--- config.mk ---
export PLATFORM = asap7
export DESIGN_NAME = systolic_feeder
export DESIGN_NICKNAME = d
export VERILOG_FILES = /design/src/rtl/systolic_feeder_pkg.sv /design/src/rtl/systolic_feeder_skew_delay_line.sv /design/src/rtl/systolic_feeder.sv
export SDC_FILE = /design/constraint.sdc
export NUM_CORES = 1
export LEC_CHECK = 0
export BUFFER_PORTS_ARGS = -buffer_cell BUFx2_ASAP7_75t_R
export CAP_MARGIN = 15
export CORE_MARGIN = 1
export CORE_UTILIZATION = 47
export CORNER = BC
export DETAILED_ROUTE_END_ITERATION = 8
export PLACE_DENSITY = 0.8
export SYNTH_ARGS = -nofsm -noshare
export SYNTH_HDL_FRONTEND = slang
export SYNTH_SLANG_ARGS = --single-unit
--- constraint.sdc ---
# times in ps, capacitances in fF
create_clock -name clk -period 190 [get_ports clk]
set_input_delay 38 -clock clk [delete_from_list [all_inputs] [get_ports clk]]
set_output_delay 38 -clock clk [all_outputs]
set_load 2 [all_outputs]
--- src/rtl/systolic_feeder_pkg.sv ---
// Shared definitions for the systolic feeder: default geometry, FSM states and the
// flush-length helper.
package systolic_pkg;

    localparam int DEF_LANES    = 8;
    localparam int DEF_DEPTH    = 8;
    localparam int FLUSH_CYCLES = DEF_LANES - 1;

    typedef enum logic [1:0] {
        LOAD,
        STREAM,
        FLUSH,
        DONE
    } feeder_state_e;

    // The last lane lags lane 0 by lanes-1 cycles, so the skew needs that many zero cycles to drain.
    function automatic int flush_cycles(input int lanes);
        return lanes - 1;
    endfunction

endpackage

--- src/rtl/systolic_feeder_skew_delay_line.sv ---
// Fixed-length shift register for one lane of the skew stage. It carries a data bit and
// a window-valid bit in parallel, and the final stage is the output register.
module skew_delay_line #(
    parameter int DELAY = 1
) (
    input  logic clk,
    input  logic reset,
    input  logic din,
    input  logic vin,
    output logic dout,
    output logic vout
);

    logic [DELAY-1:0] dat_q, dat_d;
    logic [DELAY-1:0] vld_q, vld_d;

    always_comb begin
        dat_d    = '0;
        vld_d    = '0;
        dat_d[0] = din;
        vld_d[0] = vin;
        for (int i = 1; i < DELAY; i++) begin
            dat_d[i] = dat_q[i-1];
            vld_d[i] = vld_q[i-1];
        end
    end

    always_ff @(posedge clk) begin
        if (reset) begin
            dat_q <= '0;
            vld_q <= '0;
        end else begin
            dat_q <= dat_d;
            vld_q <= vld_d;
        end
    end

    assign dout = dat_q[DELAY-1];
    assign vout = vld_q[DELAY-1];

endmodule

--- src/rtl/systolic_feeder.sv ---
// Buffers a tile of row words and replays it diagonally skewed into the systolic array.
//   state  | meaning
//   LOAD   | accept rows until the tile is full, or until go arrives with at least one row
//   STREAM | present rows 0..DEPTH-1 to the skew stage, with zeros for rows that were never loaded
//   FLUSH  | present zeros while the skewed tail drains (LANES-1 cycles)
//   DONE   | last skewed bit is on array_out, so pulse done and clear the counters
module systolic_feeder
    import systolic_pkg::*;
#(
    parameter int LANES = DEF_LANES,
    parameter int DEPTH = DEF_DEPTH
) (
    input  logic             clk,
    input  logic             reset,
    input  logic [LANES-1:0] in_data,
    input  logic             in_valid,
    output logic             in_ready,
    input  logic             go,
    output logic [LANES-1:0] array_out,
    output logic [LANES-1:0] lane_valid,
    output logic             busy,
    output logic             done
);

    localparam int CW = $clog2(DEPTH + 1);
    localparam int AW = (DEPTH > 1) ? $clog2(DEPTH) : 1;
    localparam int TW = $clog2(LANES + 1);
    localparam logic [CW-1:0] DEPTH_C    = CW'(DEPTH);
    localparam logic [CW-1:0] LAST_ROW   = CW'(DEPTH - 1);
    localparam logic [TW-1:0] FLUSH_LOAD = TW'(flush_cycles(LANES) - 1);

    feeder_state_e    state_q, state_d;
    logic [CW-1:0]    wr_cnt_q, wr_cnt_d, wr_next;
    logic [CW-1:0]    rd_cnt_q, rd_cnt_d;
    logic [TW-1:0]    tmr_q, tmr_d;
    logic [LANES-1:0] row_q [DEPTH];
    logic [LANES-1:0] row_d [DEPTH];
    logic             in_ready_q, in_ready_d;
    logic             busy_q, busy_d;
    logic             done_q, done_d;
    logic             accept;
    logic [LANES-1:0] feed_bits;
    logic             feed_valid;

    always_comb begin
        accept     = (state_q == LOAD) && in_valid && in_ready_q;
        wr_next    = wr_cnt_q + CW'(accept);
        state_d    = state_q;
        wr_cnt_d   = wr_next;
        rd_cnt_d   = rd_cnt_q;
        tmr_d      = tmr_q;
        row_d      = row_q;
        feed_bits  = '0;
        feed_valid = 1'b0;
        if (accept) begin
            row_d[wr_cnt_q[AW-1:0]] = in_data;
        end
        unique case (state_q)
            LOAD: begin
                // A write landing in the same cycle as go is part of the tile.
                if ((wr_next == DEPTH_C) || (go && (wr_next != '0))) begin
                    state_d  = STREAM;
                    rd_cnt_d = '0;
                end
            end
            STREAM: begin
                feed_valid = 1'b1;
                feed_bits  = (rd_cnt_q < wr_cnt_q) ? row_q[rd_cnt_q[AW-1:0]] : '0;
                rd_cnt_d   = rd_cnt_q + CW'(1);
                if (rd_cnt_q == LAST_ROW) begin
                    state_d = FLUSH;
                    tmr_d   = FLUSH_LOAD;
                end
            end
            FLUSH: begin
                if (tmr_q == '0) begin
                    state_d = DONE;
                end else begin
                    tmr_d = tmr_q - TW'(1);
                end
            end
            DONE: begin
                state_d  = LOAD;
                wr_cnt_d = '0;
                rd_cnt_d = '0;
            end
            default: state_d = LOAD;
        endcase
        in_ready_d = (state_d == LOAD) && (wr_cnt_d < DEPTH_C);
        busy_d     = (state_d != LOAD);
        done_d     = (state_d == DONE);
    end

    always_ff @(posedge clk) begin
        if (reset) begin
            state_q    <= LOAD;
            wr_cnt_q   <= '0;
            rd_cnt_q   <= '0;
            tmr_q      <= '0;
            in_ready_q <= 1'b1;
            busy_q     <= 1'b0;
            done_q     <= 1'b0;
            for (int i = 0; i < DEPTH; i++) begin
                row_q[i] <= '0;
            end
        end else begin
            state_q    <= state_d;
            wr_cnt_q   <= wr_cnt_d;
            rd_cnt_q   <= rd_cnt_d;
            tmr_q      <= tmr_d;
            in_ready_q <= in_ready_d;
            busy_q     <= busy_d;
            done_q     <= done_d;
            row_q      <= row_d;
        end
    end

    for (genvar j = 0; j < LANES; j++) begin : g_lane
        skew_delay_line #(
            .DELAY(j + 1)
        ) u_dly (
            .clk  (clk),
            .reset(reset),
            .din  (feed_bits[j]),
            .vin  (feed_valid),
            .dout (array_out[j]),
            .vout (lane_valid[j])
        );
    end

    assign in_ready = in_ready_q;
    assign busy     = busy_q;
    assign done     = done_q;

endmodule
Yosys cells after proc, flatten, opt, wreduce, memory -nomap -nowiden
Index checks and enable logic that the tools add are counted.

Bitwise operators: 4. Reductions and logical operators: 16. Order comparisons: 5. Muxes and demuxes: 17. Equality and inequality tests: 9. Add/sub/neg operators: 3.

Operator list (count): 64-bit bitwise mux (1); 8-bit binary-select mux with 3-bit select (1); 8-bit demux with 3-bit select (1); 8-bit two-way mux (3); 4-bit two-way mux (4); 4-bit case mux with 3 select lines (1); 4-bit >= comparator, second input constant (2); 3-bit NOT with 4-bit output (2); 2-bit case mux with 4 select lines (1); 4-bit case mux with 2 select lines (1); 2-bit == test, second input constant (3); 2-bit two-way mux (3); 1-bit logical AND (5); 4-bit by 1-bit adder with 4-bit output (1); 4-bit by 1-bit adder with 4-bit output, second input constant (1); 4-bit by 3-bit == test with 1-bit output, second input constant (1); 4-bit == test, second input constant (1); 2-bit zero test (2); 4-bit zero test (1); 4-bit by 1-bit < comparator with 1-bit output, second input constant (1); 4-bit < comparator (1); 4-bit < comparator, second input constant (1); 2-bit != test, second input constant (2); 2-bit nonzero test (2); other kinds (11) (12).

Bits in registers: 153. Logic and storage cells: 92. Output and inout port bits: 19.

Depth between registers and ports, before layout
Gate-level depths: netlist of the first run.

Word-level depth: 11. Depth in mapped cells: 9. Depth with buffers taken out: 5.

By module
Synthesis of the first run repeated with hierarchy kept, for this count alone.

Cells, all modules: 656. Area total of the unflattened synthesis: 93.356 um^2.

By module, submodules not included: systolic_feeder (area an instance 61.338 um^2, times used 1, cells an instance 482, sequential area each 23.620 um^2); skew_delay_line (g_lane[7].u_dly) (area an instance 7.188 um^2, times used 1, cells an instance 37, sequential area each 4.666 um^2); skew_delay_line (g_lane[6].u_dly) (area an instance 6.284 um^2, times used 1, cells an instance 32, sequential area each 4.082 um^2); skew_delay_line (g_lane[5].u_dly) (area an instance 5.526 um^2, times used 1, cells an instance 28, sequential area each 3.499 um^2); skew_delay_line (g_lane[4].u_dly) (area an instance 4.228 um^2, times used 1, cells an instance 24, sequential area each 2.916 um^2); skew_delay_line (g_lane[3].u_dly) (area an instance 3.455 um^2, times used 1, cells an instance 20, sequential area each 2.333 um^2); skew_delay_line (g_lane[2].u_dly) (area an instance 2.537 um^2, times used 1, cells an instance 15, sequential area each 1.750 um^2); skew_delay_line (g_lane[1].u_dly) (area an instance 1.779 um^2, times used 1, cells an instance 11, sequential area each 1.166 um^2); skew_delay_line (g_lane[0].u_dly) (area an instance 1.021 um^2, times used 1, cells an instance 7, sequential area each 0.583 um^2).

Least setup slack after synthesis of the first run
OpenSTA, ideal clock, no wires.

Path kind: flip-flop to flip-flop. Start: register state_q[0]. End: register row_q[6] in the netlist's numbering. Data required time: 174.8 ps. Clock period less this slack: 203.4 ps. Arrival: 188.2 ps. Path slack: -13.4 ps. Buffers on the path: 4. Cell stages (with the launch flop): 10. Cells stage by stage: DFFHQNx1 BUFx6f NAND2x2 OR3x1 BUFx6f OR4x1 BUFx6f BUFx12f NAND2x1 OA211x2.

Word-level cells in the longest chain between the ends: 3.

RTL lines: start, declared (RTL line systolic_feeder.sv:32) `feeder_state_e state_q, state_d;`; start signal, assigned (RTL line systolic_feeder.sv:107) `state_q <= state_d;`; 2-bit zero test (RTL line systolic_feeder.sv:46) `accept = (state_q == LOAD) && in_valid && in_ready_q;`; 1-bit logical AND (2 in series) (RTL line systolic_feeder.sv:46); end signal, assigned (RTL line systolic_feeder.sv:114) `row_q <= row_d;`; end, declared (RTL line systolic_feeder.sv:36) `logic [LANES-1:0] row_q [DEPTH];`.

Every way passes these cells. A chain may end at the register's enable or synchronous reset.

Worst setup path in the final report of the first run
Start: register state_q[0]. End: register rd_cnt_q[1].

Word-level cells in the longest chain between the ends: 9.

RTL lines: 2-bit zero test (RTL line systolic_feeder.sv:46, systolic_feeder.sv:58); 1-bit logical AND (2 in series) (RTL line systolic_feeder.sv:46); 4-bit by 1-bit adder with 4-bit output (RTL line systolic_feeder.sv:47) `wr_next = wr_cnt_q + CW'(accept);`; 4-bit nonzero test (RTL line systolic_feeder.sv:61) `if ((wr_next == DEPTH_C) || (go && (wr_next != '0))) begin`; 1-bit logical AND (RTL line systolic_feeder.sv:61); 1-bit logical OR (RTL line systolic_feeder.sv:61); 2-bit by 1-bit != test with 1-bit output (no line); 2-bit AND reduction (no line); end signal, assigned (RTL line systolic_feeder.sv:109) `rd_cnt_q <= rd_cnt_d;`; end, declared (RTL line systolic_feeder.sv:34) `logic [CW-1:0] rd_cnt_q, rd_cnt_d;`.

Parallel ways exist; a longest one is shown, timed or not.

==> impl_metrics.ini, run 1 <==
[detailed_routing]
final_antenna_net_count = 0
avgRoutedWirePerCell_um = 1.80
post-route-drc-count = 0
avgViaCountPerCell = 6.80
wirelength_um = 1300
vias = 4889
drt_iter0_markers = 122
drtPass1Iterations = 4

[clock_network]
cts_max_level = 4
ctsHoldBuffers = 0
cts_made_buffers = 17
cts_tree = done
root_buffer = BUFx4
cts.sinks = 125
clk_latency_ps = 61
cts.clk_slew.worst_paths_ps = 11
cts_max_path_buffers = 2

[power]
total_power_mw = 3.01
irDropWorstVdd_mv = 9.11
leakage_nw = 60.1
power_per_cell_area_nw_per_um2 = 33700

[sta]
skew_ps = 4.36
relSlewSlack_pct = 64.3
setup_slack_ps = -1.66
setup_viol = 1
slew_violations = 0
rsz0062_at_grt = yes
tns_ps = -1.66
hold_viol = 0
fmax_mhz = 5220
tightest_slew_ps = 114
min_period_ps = 192
finalCritPeriodShare_pct = 101

[placement]
hpwl_um = 863
place.gp.congestion = 0.537
io_buffers = 30

[worst_setup_path]
end_kind = flop
cp_max_fo = 4
reg2reg_from = state_q[0]
critPathLaunchType = flop
crit_arrival_ps = 245
critPathKind = reg -> reg
startpoint = state_q[0]
cp_data_required_time_ps = 243

[logic_synthesis]
ys_warn_count = 1
synth_xor_area_share_pct = 0.619
synth_compound_area_share_pct = 18.5
synth_comb_area_leader = simple AND/OR/NAND/NOR gates
synth-adder-area-share_pct = 0
avgSynthCellArea_um2 = 0.136
ys_ff_latch = 125
syn_area_um2 = 80.1
syn_nets = 601
ys_seq_area_share_pct = 45.5
ys.flop_type = DFFHQNx1
yosysUniqueCellTypes = 37
synth-simple-area-share_pct = 23.4
synthCells = 589
ys_async_sr_fraction_pct = 0

[floorplanning]
core-area_um2 = 169
die_w_um = 15.1
ioPinCount = 31
die_area_um2 = 227
rows = 48
dieHeight_um = 15.1
start_util_pct = 47.5

[finish]
mostFrequentLayoutCells = DFFHQNx1, NAND2x1, OA211x2
final_common_cell = DFFHQNx1
drive_gt1_share_pct = 36.0
syn2layout_area_growth_pct = 11.6
diodes = 0
fin_util_pct = 53.0
final_nets = 623

[status]
violations = setup timing
status = finished with violations

[grt]
grt_pass1_wl_um = 2110
grt.total_usage_pct = 7.15
grt_overflow = 0
grt_max_degree = 65
grt_pass1_vias = 4638

[run]
cap_viol_max_count = 0

[worst_hold_path]
hp-class = in -> reg
hp-start = in_data[4]
[flip-flops by register name, indices dropped and copies added, names as in the netlist]
register and flops:
g_lane.u_dly.dat_q 35, done 1, wr_cnt_q 4, busy 1, in_ready 1, g_lane.u_dly.vld_q 8, row_q 64, rd_cnt_q 4
tmr_q 4, g_lane.u_dly.dout 1, state_q 2
[per-stage QoR]
step                      std cells  area (um^2)  worst slack [ps]  hold WS (ps)
after global routing            719         89.4             -4.85          2.64
after detailed placement        685         82.1             -9.89          33.0
final                           719         89.4             -1.66          4.98
after global placement          685         82.1             -7.48          33.0
after CTS                       716         89.0              1.81          3.62
after floorplan                 589         80.4             -11.3          32.8
[repair_timing]
action / in CTS / in global routing
hold endpoints to repair: 0 / 0
gates resized for setup: 2 / 2
pin swaps: 5 / 7
setup endpoints to repair: 8 / 24
gates cloned: 0 / 1
setup buffers: 0 / 2
[cell families after synthesis]
logic type      Yosys count
buf+inv                 129
compound gates          124
simple gates            208
xor+xnor                  3
flops                   125
[cell usage after synthesis, types with 2 or more instances]
cell type	count	area (um^2)
BUFx12f	6	1.57
OR3x1	20	1.75
OA21x2	8	0.816
BUFx6f	9	1.31
XNOR2x2	2	0.321
AOI21x1	3	0.350
DFFHQNx1	125	36.5
OR4x1	8	0.816
OR2x2	2	0.175
NOR2x1	43	3.76
AO21x1	2	0.175
OA211x2	98	11.4
OA31x2	2	0.437
BUFx2	42	3.06
AND3x1	10	0.875
NAND2x1	101	8.84
AO32x1	2	0.233
AND4x1	11	1.12
AND2x2	7	0.612
BUFx4f	2	0.233
OR5x1	2	0.233
INVx1	65	2.84
AO22x1	2	0.262
BUFx3	4	0.350
[worst paths after layout]
path / to / slack, ps / cells after the start
max: rd_cnt_q[1] / -2 / 6
min: row_q[60] / 5 / 2
max reg2reg: rd_cnt_q[1] / -2 / 6
min reg2reg: g_lane[4].u_dly.dat_q[2] / 30 / 1
[per-layer routing]
layer  share of wire, %  up-vias  routed length, um  GRT usage (%)
M3                   51      244                661           14.6
M2                   38     2604                487           15.7
M7                    0        -                  0              0
M5                  1.9        0                 25           1.92
M1                    -     2009                  -              -
M4                  9.3       32                120           2.52
M6                    0        0                  0              0
[final cells by class]
| class | count | area, um^2 |
|---|---|---|
| multi-input combinational | 336 | 34.4 |
| clock buffer | 29 | 6.68 |
| sequential | 125 | 36.5 |
| timing repair buffer | 66 | 6.04 |
| inverter | 65 | 2.86 |
| tap | 96 | 2.80 |
| fill | 769 | 79.3 |
| clock inverter | 2 | 0.175 |
[power by group]
part	internal, mW	total, mW	switching (mW)
Clock	1.00	1.42	0.420
Sequential	1.08	1.12	0.0393
Combinational	0.230	0.468	0.239
[critical path, cell delays in order (launching register included)]
cell,delay (ps)
DFFHQNx1,46
NAND2x2,10
BUFx3,15
OR5x1,25
OA211x2,30
OR4x1,31
AO221x1,24
Note: power is estimated with default switching activity, not from simulation.
==> run 2, diff against run 1 <==
--- a/config.mk
+++ b/config.mk
@@ -8,10 +8,11 @@
 export BUFFER_PORTS_ARGS = -buffer_cell BUFx2_ASAP7_75t_R
 export CAP_MARGIN = 15
 export CORE_MARGIN = 1
-export CORE_UTILIZATION = 47
+export CORE_UTILIZATION = 35
 export CORNER = BC
 export DETAILED_ROUTE_END_ITERATION = 8
-export PLACE_DENSITY = 0.8
+export PLACE_DENSITY = 0.66
 export SYNTH_ARGS = -nofsm -noshare
 export SYNTH_HDL_FRONTEND = slang
 export SYNTH_SLANG_ARGS = --single-unit
+export TNS_END_PERCENT = 10
==> impl_metrics.ini, run 2 (same netlist as run 1, synthesis figures left out) <==
[worst_setup_path]
critPathTopFamily = simple AND/OR/NAND/NOR gates
crit_arrival_ps = 243
end_kind = flop
critPathLaunchType = flop
critPathKind = reg -> reg
cp_max_fo = 16
slowest_delay_ps = 47
cp_slowest_cell = DFFHQNx1
path_cells = NAND2x2 > OR3x2 > OR4x1 > BUFx6f > NAND2x1 > OA211x2
cp_num_buf_inv = 1
cp_data_required_time_ps = 242

[sta]
finalCritPeriodShare_pct = 100
slew_violations = 0
tightest_slew_ps = 120
rsz0062_at_grt = yes
min_period_ps = 191
fmax_mhz = 5240
setup_viol = 12
hold_viol = 0
skew_ps = 4.65
relSlewSlack_pct = 62.6
setup_slack_ps = -0.842

[status]
violations = setup timing
status = finished with violations

[finish]
final_common_cell = DFFHQNx1
largest_register_ffs = 64
syn2layout_area_growth_pct = 10.1
regMostFlops = row_q
fin_util_pct = 39.4
layout.cells.non_filler = 732
drive_gt1_share_pct = 35.7
final_nets = 622
mostFrequentLayoutCells = DFFHQNx1, NAND2x1, OA211x2
reg.largest.list = row_q x64, g_lane.u_dly.dat_q x35, g_lane.u_dly.vld_q x8
diodes = 0

[detailed_routing]
avgRoutedWirePerCell_um = 1.88
wirelength_um = 1370
m2_length_um = 564
wl_m4_um = 109
vias = 4947
avgViaCountPerCell = 6.76
final_antenna_net_count = 0
drt_iter0_markers = 138
post-route-drc-count = 0
drtPass1Iterations = 4
wl_m3_um = 672

[placement]
hpwl_um = 903
io_buffers = 30
place_inst = 701
place.gp.congestion = 0.537

[floorplanning]
ioPinCount = 31
start_util_pct = 35.8
die_w_um = 17.1
rows = 55
die_area_um2 = 293
dieHeight_um = 17.1
core-area_um2 = 224

[clock_network]
cts_max_level = 4
cts.sinks = 125
cts_tree = done
cts_max_path_buffers = 2
clk_latency_ps = 62
cts_made_buffers = 17
cts.clk_slew.worst_paths_ps = 12
postCtsSetupBuffers = 0
root_buffer = BUFx4

[power]
leakage_nw = 58.3
total_power_mw = 2.77
power_per_cell_area_nw_per_um2 = 31400
irDropWorstVdd_mv = 8.63

[grt]
busiest_layer = M2
grtUsagem4_pct = 2.07
grt_pass1_vias = 4633
grt_use_m2_pct = 13.5
m3_usage_pct = 11.2
grt_pass1_wl_um = 2220
grt.total_usage_pct = 5.80
grt_max_degree = 76
grt_overflow = 0

[worst_hold_path]
hp-class = in -> reg

[run]
cap_viol_max_count = 0
==> run 2: area by class of cell <==
class                           instances  area, um^2
Tap cell                              110        3.21
Clock buffer                           25        5.09
Timing Repair Buffer                   66        5.98
Clock inverter                          6       0.510
Multi-Input combinational cell        335        34.1
Sequential cell                       125        36.5
Inverter                               65        2.86
Fill cell                             988         136
==> run 2: path summary, 6_finish.rpt <==
path / start / slack, ps / end / depth (start not counted)
setup / recovery: state_q[0] / -0.8 / row_q[31] / 6
hold / removal: in_data[7] / 6 / row_q[47] / 2
setup reg to reg: state_q[0] / -0.8 / row_q[31] / 6
hold reg to reg: g_lane[5].u_dly.dat_q[1] / 29 / g_lane[5].u_dly.dat_q[2] / 1
==> run 2: routing by layer <==
layer | part of all wire [%] | vias up
M6 | 0 | 0
M4 | 7.9 | 36
M2 | 41 | 2684
M1 | - | 2006
M5 | 2.0 | 0
M7 | 0 | -
M3 | 49 | 221
==> run 2: per-stage QoR <==
step | hold WS (ps) | cell area (um^2) | setup TNS (ps) | setup slack, ps
final | 5.87 | 88.2 | -5.27 | -0.842
after global routing | 2.68 | 88.2 | -136 | -6.93
after CTS | 4.76 | 88.1 | -1.19 | -1.19
after detailed placement | 33.0 | 82.5 | -424 | -10.9
after global placement | 32.9 | 82.5 | -348 | -8.04
after floorplan | 32.8 | 80.1 | -234 | -11.4
==> run 2: what timing repair did <==
| action | in CTS | in global routing |
|---|---|---|
| endpoints found under the setup margin | 10 | 30 |
| pin swaps | 0 | 12 |
| hold buffers | 0 | 0 |
| gates resized for setup | 1 | 2 |
==> run 2: where the power goes <==
| part | internal, mW | total, mW | switching (mW) |
|---|---|---|---|
| Sequential | 1.08 | 1.12 | 0.0418 |
| Combinational | 0.223 | 0.458 | 0.235 |
| Clock | 0.764 | 1.19 | 0.424 |
